--- src/rtl/wscs_engine.sv ---
// Weighted-sum checksum engine: walks a payload in the shared buffer RAM, then
// appends the checksum as a big-endian trailer or verifies the stored one.
module wscs_engine #(
  parameter int RAM_WIDTH     = 8,
  parameter int RAM_ADDR_BITS = 11,
  parameter int SUM_WIDTH     = 16,
  parameter int WEIGHT_STAGES = 4,
  parameter int LEN_BITS      = 16
) (
  input  logic                     clock,
  input  logic                     reset,
  input  logic                     start,
  input  logic                     mode,
  input  logic [RAM_ADDR_BITS-1:0] base_addr,
  input  logic [LEN_BITS-1:0]      payload_len,
  input  logic                     mem_ready,
  output logic [RAM_ADDR_BITS-1:0] address,
  output logic                     write_enable,
  output logic [RAM_WIDTH-1:0]     mem_input,
  input  logic [RAM_WIDTH-1:0]     mem_output,
  output logic                     busy,
  output logic                     work_complete,
  output logic                     check_ok,
  output logic [SUM_WIDTH-1:0]     sum_out
);

  localparam int TRAILER_WORDS = SUM_WIDTH / RAM_WIDTH;
  localparam int WI_BITS = (WEIGHT_STAGES > 1) ? $clog2(WEIGHT_STAGES) : 1;
  localparam int K_BITS  = (TRAILER_WORDS > 1) ? $clog2(TRAILER_WORDS) : 1;

  typedef enum logic [3:0] {
    IDLE, WAIT_MEM, RD_ADDR, RD_DATA, TR_SETUP, TR_WRITE, TR_ADDR, TR_DATA, DONE
  } state_t;

  state_t                   state, state_next;
  logic                     mode_q;
  logic [RAM_ADDR_BITS-1:0] base_q;
  logic [LEN_BITS-1:0]      len_q;
  logic [LEN_BITS-1:0]      count;
  logic [SUM_WIDTH-1:0]     acc;
  logic [WI_BITS-1:0]       widx;
  logic [K_BITS-1:0]        k;
  logic                     match;

  logic [RAM_ADDR_BITS-1:0] rd_addr;
  logic [RAM_ADDR_BITS-1:0] tr_addr;
  logic [SUM_WIDTH-1:0]     acc_shift;
  logic [RAM_WIDTH-1:0]     tr_word;
  logic                     word_match;
  logic                     last_word;
  logic                     last_tr;
  state_t                   tr_first;

  assign rd_addr    = base_q + RAM_ADDR_BITS'(count);
  assign tr_addr    = base_q + RAM_ADDR_BITS'(len_q) + RAM_ADDR_BITS'(k);
  // Trailer word 0 is the most significant slice of the checksum.
  assign acc_shift  = acc >> ((TRAILER_WORDS - 1 - int'(k)) * RAM_WIDTH);
  assign tr_word    = acc_shift[RAM_WIDTH-1:0];
  assign word_match = (mem_output == tr_word);
  assign last_word  = ((count + LEN_BITS'(1)) == len_q);
  assign last_tr    = (k == K_BITS'(TRAILER_WORDS - 1));
  assign tr_first   = mode_q ? TR_ADDR : TR_SETUP;

  always_comb begin
    state_next = state;
    case (state)
      IDLE:     if (start) state_next = WAIT_MEM;
      WAIT_MEM: if (mem_ready) state_next = (count == len_q) ? tr_first : RD_ADDR;
      RD_ADDR:  state_next = RD_DATA;
      RD_DATA: begin
        if (last_word)      state_next = tr_first;
        else if (mem_ready) state_next = RD_ADDR;
        else                state_next = WAIT_MEM;
      end
      TR_SETUP: if (mem_ready) state_next = TR_WRITE;
      TR_WRITE: state_next = last_tr ? DONE : TR_SETUP;
      TR_ADDR:  if (mem_ready) state_next = TR_DATA;
      TR_DATA:  state_next = last_tr ? DONE : TR_ADDR;
      DONE:     state_next = IDLE;
      default:  state_next = IDLE;
    endcase
  end

  always_comb begin
    address       = '0;
    write_enable  = 1'b0;
    mem_input     = '0;
    busy          = (state != IDLE) && (state != DONE);
    work_complete = (state == DONE);
    case (state)
      WAIT_MEM, RD_ADDR, RD_DATA: address = rd_addr;
      TR_SETUP: begin
        address   = tr_addr;
        mem_input = tr_word;
      end
      TR_WRITE: begin
        address      = tr_addr;
        mem_input    = tr_word;
        write_enable = 1'b1;
      end
      TR_ADDR, TR_DATA: address = tr_addr;
      default: ;
    endcase
  end

  always_ff @(posedge clock or posedge reset) begin
    if (reset) begin
      state    <= IDLE;
      mode_q   <= 1'b0;
      base_q   <= '0;
      len_q    <= '0;
      count    <= '0;
      acc      <= '0;
      widx     <= '0;
      k        <= '0;
      match    <= 1'b0;
      sum_out  <= '0;
      check_ok <= 1'b0;
    end else begin
      state <= state_next;
      case (state)
        IDLE: if (start) begin
          mode_q   <= mode;
          base_q   <= base_addr;
          len_q    <= payload_len;
          count    <= '0;
          acc      <= '0;
          widx     <= '0;
          k        <= '0;
          match    <= 1'b1;
          sum_out  <= '0;
          check_ok <= 1'b0;
        end
        RD_DATA: begin
          acc   <= acc + (SUM_WIDTH'(mem_output) << widx);
          widx  <= (widx == WI_BITS'(WEIGHT_STAGES - 1)) ? '0 : widx + WI_BITS'(1);
          count <= count + LEN_BITS'(1);
        end
        TR_WRITE: k <= k + K_BITS'(1);
        TR_DATA: begin
          if (!word_match) match <= 1'b0;
          k <= k + K_BITS'(1);
        end
        default: ;
      endcase
      // Results are captured on entry to DONE so the last trailer compare is included.
      if (state_next == DONE && state != DONE) begin
        sum_out  <= acc;
        check_ok <= mode_q & match & word_match;
      end
    end
  end

endmodule

--- config.mk ---
export PLATFORM = asap7
export DESIGN_NAME = wscs_engine
export DESIGN_NICKNAME = d
export VERILOG_FILES = /design/src/rtl/wscs_engine.sv
export SDC_FILE = /design/constraint.sdc
export NUM_CORES = 1
export LEC_CHECK = 0
export BUFFER_PORTS_ARGS = -buffer_cell BUFx2_ASAP7_75t_R
export CORE_MARGIN = 1.5
export CORE_UTILIZATION = 50
export CORNER = BC
export CTS_CLUSTER_DIAMETER = 20
export DETAILED_ROUTE_END_ITERATION = 8
export PLACE_DENSITY = 0.74
export SYNTH_ARGS = -nofsm -noshare
export SYNTH_HDL_FRONTEND = slang
export SYNTH_SLANG_ARGS = --single-unit
--- constraint.sdc ---
# times in ps, capacitances in fF
create_clock -name clock -period 390 [get_ports clock]
set_input_delay 78 -clock clock [delete_from_list [all_inputs] [get_ports clock]]
set_output_delay 78 -clock clock [all_outputs]
set_load 0.5 [all_outputs]
==> run summary, run 1 <==
Diodes inserted - 0
largest family of logic cells by synthesized area - compound AO/OA/AOI/OAI gates
hold path cells - 1
compound-gate portion of the synthesized area - 0.243
mapped cell area - 101 sq um
CP startpoint kind - flip-flop
status - finished, violations left
FMAX - 2220 MHz
CTS tree - built
Buf/Inv on CP - 3
Initial Utilization - 0.508
Post-Syn Instances - 758
critical path cell sequence - INVx2 -> FAx1 -> INVx1 -> FAx1 -> MAJx2 -> OA221x2 -> OA22x2 -> MAJx2 -> MAJx2 -> AO21x1 -> OA21x2 -> AO22x1 -> AND3x1 -> AO221x1 -> BUFx3
fin area - 115 sq um
Fillers - 1120
DR vias/cell - 7.30
CTS sink cnt - 85
max incr delay on CP - 51 ps
Synth cell types - 40
count of final setup violators - 4
cell family with most CP delay - compound AO/OA/AOI/OAI gates
routability cong. - 0.559
register area share after synthesis - 0.319
CTS root buf - BUFx4
io pins - 79
simple-gate share of the synthesized area - 0.183
Crit-path slowest cell - DFFASRHQNx1
Primary FF master, synth - DFFASRHQNx1
area growth from synthesis to layout - 13.6%
Synth top area share - 0.319
Place WS - -12.8 ps
max-cap viol count - 0
Die H - 17.2 um
post-route ant nets - 0
first-pass GRT wire length - 3250 um
Final nets - 960
maximum VDD drop - 4780 uV
WL/cell - 2.00 um
DRT iter0 DRCs - 226
H-tree levels - 3
Design Power - 2530 uW
Area contributors post-synth - DFFASRHQNx1, XNOR2x2, OA21x2
cell taking the most area after synthesis - DFFASRHQNx1
area of the multi-input gates - 59.9 sq um
port buffer count - 78
cts hold-fix bufs - 0
Post-Route WL - 2050 um
CP Capture Type - output port
Critical Path Stages - 15
WP data arrival - 372 ps
Tcrit/Tclk final - 1.15
FF+latch area - 32.2 sq um
final setup margin - -59.9 ps
largest net degree at the start of global routing - 43
cts bufs inserted - 9
CP dominant cell by count - MAJx2
Post-route DRC - 0
setup TNS - -174 ps
DRT Pass-1 Iters - 4
die width - 17.2 um
Hold Crit Class - flip-flop to flip-flop
Synth async-reset ratio - 1.00
xor-xnor portion of the synthesized cell area - 0.118
crit-path max FO - 3
number of global-route vias before repair - 6461
Least-Margin Pin Slew - 165 ps
die area - 296 sq um
R2R depth - 14
number of placement rows - 52
commonest non-fill, non-tap cells in the layout - DFFASRHQNx1, TIEHIx1, INVx1
pwr dens - 22000 nW/um^2
Slew Limit Fails - 0
fraction of layout instances using a drive strength above 1 - 0.420
fraction of the mapped netlist area in adder cells - 0.0498
gr ovfl total - 0
core area - 199 sq um
Period minus WS final - 450 ps
Yosys reg bits - 85
Post-DP Area - 112 sq um
syn avg cell area - 0.133 sq um
type of the worst setup path - flip-flop to output port
Rel. slew slack - 0.484
Static Leakage - 0.0659 uW
Worst-Skew Late Latency - 48 ps
number of hold violations in the final report - 0
worst path required time - 312 ps
clock-pin transition on the worst setup and hold timing paths - 20 ps
Via Count - 7461
failing checks - setup timing
YS warnings - 1
Clock Path Buffers - 2
clk_skew - 2.98 ps
unrepaired setup endpoints after global routing - yes
gr usage total - 0.0825
Post-DP HPWL - 1550 um
==> repair_timing <==
action | in CTS | in global routing
setup buffers | 2 | 4
pin swaps | 4 | 1
setup endpoints to repair | 4 | 6
cloned | 0 | 0
hold endpoints to repair | 0 | 0
gates resized for setup | 7 | 1
==> final cells by class <==
class / count / share of cell area
Tie cell: 85 / 0.0324
Sequential cell: 85 / 0.281
Tap cell: 104 / 0.0264
Inverter: 84 / 0.0327
Multi-Input combinational cell: 522 / 0.523
Clock buffer: 13 / 0.0147
Timing Repair Buffer: 127 / 0.0886
Clock inverter: 2 / 0.00140
==> state kept, by name, summed over array words and instances (netlist names) <==
signal and cells:
acc 16, base_q 11, check_ok 1, count 16
k 1, len_q 16, match 1, mode_q 1
state 4, sum_out 16, widx 2
==> cells by family after synthesis <==
| group | Yosys count |
|---|---|
| simple gates | 197 |
| xor+xnor | 74 |
| flops | 85 |
| buf+inv | 150 |
| fa+ha+maj | 35 |
| compound gates | 216 |
| other cells | 1 |
==> cell usage after synthesis, types with 21 or more instances <==
library cell,n
DFFASRHQNx1,85
INVx1,84
BUFx2,60
OA21x2,57
AO21x1,56
XNOR2x2,54
NAND2x1,48
MAJx2,29
OR2x2,26
OR3x1,26
AND3x1,23
AND2x2,22
OAI21x1,22
OAI22x1,21
==> worst register-to-register path, stage delays in order (launching register included) <==
cell and delay [ps]:
DFFASRHQNx1 74, NAND2x1 31, OAI21x1 17, AOI21x1 18, OA22x2 24, INVx1 10, FAx1 28, OA31x2 31
OA22x2 16, OR4x1 12, AO21x1 13, AO21x1 15, OR3x1 19, XNOR2x2 27, NOR2x1 7
==> where the power goes <==
part / internal, uW / switching (uW)
combinational: 1010 / 716
sequential: 397 / 172
clock: 113 / 114
==> worst paths after layout <==
path / end / slack (ps) / start
min in group asynchronous: base_q[0] / 61 / reset
max in group asynchronous: sum_out[7] / 253 / reset
min reg2reg: check_ok / 38 / check_ok
max reg2reg: acc[14] / 34 / widx[0]
min: check_ok / 38 / check_ok
max: address[10] / -60 / base_q[0]
==> metrics by stage <==
stage                     hold slack, ps  instances   util
after CTS                           38.1       1018  0.575
after global placement              38.0       1001  0.565
after detailed placement            38.4       1001  0.565
final                               37.9       1022  0.577
after global routing                36.3       1022  0.577
after floorplan                     36.9        842      -
==> layer usage <==
layer	track usage	wire length, um	vias up	part of all wire
M7	0	0	-	0
M6	0	0	0	0
M5	0.0255	65	0	0.032
M4	0.0184	200	53	0.098
M3	0.153	957	441	0.47
M2	0.208	821	4158	0.40
M1	-	-	2809	-
No activity file was read; power rests on OpenSTA's default activity.
==> inputs of run 2 (changes only) <==
SKIP_LAST_GASP = 1   (was default)
==> run summary, run 2 (synthesis gave the netlist of run 1 again) <==
status - finished, violations left (unchanged)
failing checks - setup timing (unchanged)
CTS tree - built (unchanged)
Seq pwr share - 0.226 (was 0.225)
M2 WL - 826 um (was 821 um)
io pins - 79 (unchanged)
internal power - 1520 uW (about the same)
gr ovfl total - 0 (unchanged)
WP data arrival - 372 ps (about the same)
port buffer count - 78 (unchanged)
Rel. slew slack - 0.476 (was 0.484)
H-tree levels - 3 (unchanged)
Die H - 17.2 um (unchanged)
Fillers - 1118 (was 1120)
Psw - 1000 uW (about the same)
area growth from synthesis to layout - 13.6% (about the same)
Clock Path Buffers - 2 (unchanged)
number of hold violations in the final report - 0 (unchanged)
Initial Utilization - 0.508 (unchanged)
Post-DP Area - 112 sq um (unchanged)
clock-pin transition on the worst setup and hold timing paths - 19 ps (was 20 ps)
Tcrit/Tclk final - 1.15 (about the same)
Final nets - 960 (unchanged)
Via Count - 7440 (was 7461)
M3 WL - 953 um (was 957 um)
unrepaired setup endpoints after global routing - yes (unchanged)
FF+latch area - 32.2 sq um (unchanged)
number of placement rows - 52 (unchanged)
Static Leakage - 0.0659 uW (about the same)
commonest non-fill, non-tap cells in the layout - DFFASRHQNx1, TIEHIx1, INVx1 (unchanged)
Period minus WS final - 450 ps (about the same)
clk_skew - 3.03 ps (was 2.98 ps)
DR vias/cell - 7.28 (was 7.30)
max-cap viol count - 0 (unchanged)
cts hold-fix bufs - 0 (unchanged)
final setup margin - -60.4 ps (was -59.9 ps)
Hold WS - 37.9 ps (about the same)
area of the multi-input gates - 59.9 sq um (unchanged)
DRT iter0 DRCs - 215 (was 226)
routability cong. - 0.559 (unchanged)
FMAX - 2220 MHz (about the same)
count of final setup violators - 4 (unchanged)
Diodes inserted - 0 (unchanged)
Hold Crit Class - flip-flop to flip-flop (unchanged)
DRT Pass-1 Iters - 4 (unchanged)
Worst-Skew Late Latency - 48 ps (about the same)
Least-Margin Pin Slew - 168 ps (was 165 ps)
fraction of layout instances using a drive strength above 1 - 0.420 (unchanged)
clock network power share - 0.090 (about the same)
Post-DP HPWL - 1550 um (unchanged)
die width - 17.2 um (unchanged)
Sw Share - 0.397 (about the same)
first-pass GRT wire length - 3250 um (unchanged)
crit-path max FO - 3 (unchanged)
number of global-route vias before repair - 6460 (was 6461)
die area - 296 sq um (unchanged)
fin area - 115 sq um (about the same)
type of the worst setup path - flip-flop to output port (unchanged)
CP Capture Type - output port (unchanged)
maximum VDD drop - 4780 uV (about the same)
pwr dens - 22000 nW/um^2 (about the same)
Post-Route WL - 2040 um (was 2050 um)
core area - 199 sq um (unchanged)
WL/cell - 2.00 um (about the same)
Slew Limit Fails - 0 (unchanged)
CTS root buf - BUFx4 (unchanged)
cts bufs inserted - 9 (unchanged)
CP startpoint kind - flip-flop (unchanged)
CTS sink cnt - 85 (unchanged)
M4 WL - 195 um (was 200 um)
Post-route DRC - 0 (unchanged)
post-route ant nets - 0 (unchanged)
combinational share of power - 0.684 (was 0.685)
gr usage total - 0.0825 (unchanged)
worst path required time - 312 ps (about the same)
largest net degree at the start of global routing - 43 (unchanged)
[run 2: changes by cell type in the layout (fill, tap and decap cells not counted)]
cell	previous run	this run
BUFx2	74	77
BUFx3	52	49
[run 2: metal layers]
layer | vias up | global-route usage | part of all wire
M1 | 2809 | - | -
M2 | 4143 | 0.208 | 0.40
M3 | 433 | 0.153 | 0.47
M4 | 55 | 0.0182 | 0.095
M5 | 0 | 0.0259 | 0.033
M6 | 0 | 0 | 0
M7 | - | 0 | 0
[run 2: what timing repair did]
action,in CTS,in global routing
pin swaps,3,1
hold endpoints to repair,0,0
gates resized for setup,3,2
setup buffers,2,4
endpoints found under the setup margin,4,6
[run 2: stage by stage]
step / util / total power, uW / setup TNS (ps) / setup slack [ps] / cells
floorplan: - / 2050 / -0.701 / -0.701 / 842
global placement: 0.565 / 2260 / -12.6 / -7.22 / 1001
detailed placement: 0.565 / 2270 / -22.1 / -12.8 / 1001
CTS: 0.575 / 2510 / -194 / -64.5 / 1018
global route: 0.577 / 2610 / -224 / -73.6 / 1022
finish: 0.577 / 2520 / -175 / -60.4 / 1022
[run 2: worst paths after layout]
kind	start	to	slack, ps	depth (start not counted)
worst max-delay path	base_q[0]	address[10]	-60	15
worst min-delay path	check_ok	check_ok	38	1
worst max register to register	widx[0]	acc[14]	34	14
worst min register to register	check_ok	check_ok	38	1
max in group asynchronous	reset	count[12]	253	3
min in group asynchronous	reset	base_q[0]	62	2
[run 2: power groups by stage]
stage / sequential (uW) / clock [uW] / combinational (uW)
after floorplan: 480 / 0 / 1570
after global placement: 575 / 0 / 1690
after detailed placement: 576 / 0 / 1690
after CTS: 569 / 230 / 1710
after global routing: 578 / 240 / 1790
final: 570 / 227 / 1730
[run 2: final cells by class]
cell class	instances	share of cell area
clock buffers	13	0.0148
flip-flops and latches	85	0.281
clock inverters	2	0.00140
well taps	104	0.0265
tie cells	85	0.0324
repair buffers	127	0.0883
inverters	84	0.0327
multi-input cells	522	0.523
[run 2: critical path: stages (launching register included)]
cell	delay (ps)
DFFASRHQNx1	50
INVx2	11
FAx1	18
INVx1	14
FAx1	20
MAJx2	26
OA221x2	23
OA22x2	21
MAJx2	21
MAJx2	22
AO21x1	16
OA21x2	13
AO22x1	19
AND3x1	12
AO221x1	21
BUFx2	14
==> inputs of run 3 (changes only) <==
BUFFER_PORTS_ARGS = -buffer_cell BUFx4_ASAP7_75t_R   (was -buffer_cell BUFx2_ASAP7_75t_R)
==> run summary, run 3 (synthesis gave the netlist of run 1 again) <==
status - finished, violations left (unchanged)
failing checks - setup timing (unchanged)
DR vias/cell - 7.18 (was 7.28)
CTS tree - built (unchanged)
gr usage total - 0.0850 (was 0.0825)
Clock Path Buffers - 2 (unchanged)
gr ovfl total - 0 (unchanged)
FMAX - 2210 MHz (was 2220 MHz)
count of final setup violators - 4 (unchanged)
CP startpoint - base_q[0] (unchanged)
unrepaired setup endpoints after global routing - yes (unchanged)
Hold Crit Class - flip-flop to flip-flop (unchanged)
final setup margin - -61.7 ps (was -60.4 ps)
DRT iter0 DRCs - 178 (was 215)
max-cap viol count - 0 (unchanged)
hold path cells - 1 (unchanged)
WL/cell - 2.03 um (was 2.00 um)
Place WS - -13.3 ps (was -12.8 ps)
number of global-route vias before repair - 6671 (was 6460)
area growth from synthesis to layout - 15.9% (was 13.6%)
CP startpoint kind - flip-flop (unchanged)
die width - 17.2 um (unchanged)
M4 Use GR - 0.0159 (was 0.0182)
Slew Limit Fails - 0 (unchanged)
Period minus WS final - 452 ps (was 450 ps)
H-tree levels - 3 (unchanged)
routability cong. - 0.558 (was 0.559)
CTS root buf - BUFx4 (unchanged)
Fillers - 1103 (was 1118)
GR M3 Demand/Resource - 0.164 (was 0.153)
Via Count - 7335 (was 7440)
Most Crowded Layer GR - M2 (unchanged)
Die H - 17.2 um (unchanged)
first-pass GRT wire length - 3360 um (was 3250 um)
CP Capture Type - output port (unchanged)
crit-path max FO - 3 (unchanged)
Hold WS - 39.0 ps (was 37.9 ps)
Post-Route WL - 2080 um (was 2040 um)
CTS sink cnt - 85 (unchanged)
port buffer count - 78 (unchanged)
Static Leakage - 0.0681 uW (was 0.0659 uW)
Least-Margin Pin Slew - 173 ps (was 168 ps)
FF+latch area - 32.2 sq um (unchanged)
largest net degree at the start of global routing - 47 (was 43)
clk_skew - 4.28 ps (was 3.03 ps)
WP data arrival - 374 ps (was 372 ps)
Diodes inserted - 0 (unchanged)
Rel. slew slack - 0.458 (was 0.476)
number of hold violations in the final report - 0 (unchanged)
DRT Pass-1 Iters - 4 (unchanged)
die area - 296 sq um (unchanged)
worst path required time - 312 ps (about the same)
Tcrit/Tclk final - 1.16 (was 1.15)
pwr dens - 21700 nW/um^2 (was 22000 nW/um^2)
area of the multi-input gates - 59.9 sq um (unchanged)
maximum VDD drop - 5390 uV (was 4780 uV)
M2 Use GR - 0.212 (was 0.208)
fraction of layout instances using a drive strength above 1 - 0.420 (unchanged)
Initial Utilization - 0.508 (unchanged)
fin area - 117 sq um (was 115 sq um)
R2R depth - 14 (unchanged)
Post-DP HPWL - 1570 um (was 1550 um)
clock-pin transition on the worst setup and hold timing paths - 22 ps (was 19 ps)
cts hold-fix bufs - 0 (unchanged)
cts bufs inserted - 9 (unchanged)
type of the worst setup path - flip-flop to output port (unchanged)
core area - 199 sq um (unchanged)
Post-route DRC - 0 (unchanged)
hold path start - sum_out[12] (was check_ok)
number of placement rows - 52 (unchanged)
Worst-Skew Late Latency - 51 ps (was 48 ps)
setup TNS - -180 ps (was -175 ps)
io pins - 79 (unchanged)
Final nets - 959 (was 960)
post-route ant nets - 0 (unchanged)
Post-Route Utilization - 0.589 (was 0.577)
Crit Reg-Reg Startpoint - widx[0] (unchanged)
Post-DP Area - 115 sq um (was 112 sq um)
commonest non-fill, non-tap cells in the layout - DFFASRHQNx1, TIEHIx1, BUFx4 (was DFFASRHQNx1, TIEHIx1, INVx1)
[run 3: report_power, final]
| group | switching, uW | total [uW] | internal (uW) |
|---|---|---|---|
| Combinational | 722 | 1760 | 1040 |
| Sequential | 173 | 569 | 396 |
| Clock | 134 | 204 | 69.8 |
[run 3: cell type report]
class                      count  area share
tap                          104      0.0259
clock buffer                   9     0.00785
sequential                    85       0.275
multi-input combinational    522       0.512
inverter                      84      0.0320
clock inverter                 7     0.00947
tie                           85      0.0318
timing repair buffer         126       0.105
[run 3: stage by stage]
stage,total power [uW],cells
after floorplan,2050,842
after global placement,2310,1005
after detailed placement,2330,1005
after CTS,2540,1022
after global routing,2630,1022
final,2540,1022
[run 3: path summary, 6_finish.rpt]
kind,to,slack (ps)
max in group asynchronous,count[10],254
min in group asynchronous,acc[1],64
max reg2reg,acc[14],35
max,address[10],-62
min,sum_out[12],39
min reg2reg,sum_out[12],39
[run 3: worst max-delay path, cell delays in order (launching register included)]
cell         delay (ps)
DFFASRHQNx1          51
INVx2                12
FAx1                 17
INVx1                14
FAx1                 20
MAJx2                26
OA221x2              23
OA22x2               21
MAJx2                21
MAJx2                22
AO21x1               15
OA21x2               13
AO22x1               19
AND3x1               12
AO221x1              23
BUFx4f               13
[run 3: timing repair]
item,4_1_cts,5_1_grt
pin swaps,18,13
setup buffers,2,0
resized for setup,8,1
endpoints found under the setup margin,6,6
[run 3: metal layers]
metal  vias up  wire length (um)  part of all wire
M1        2808                 -                 -
M2        4062               849              0.41
M3         412               980              0.47
M4          53               187             0.090
M5           0                57             0.027
M6           0                 0                 0
M7           -                 0                 0
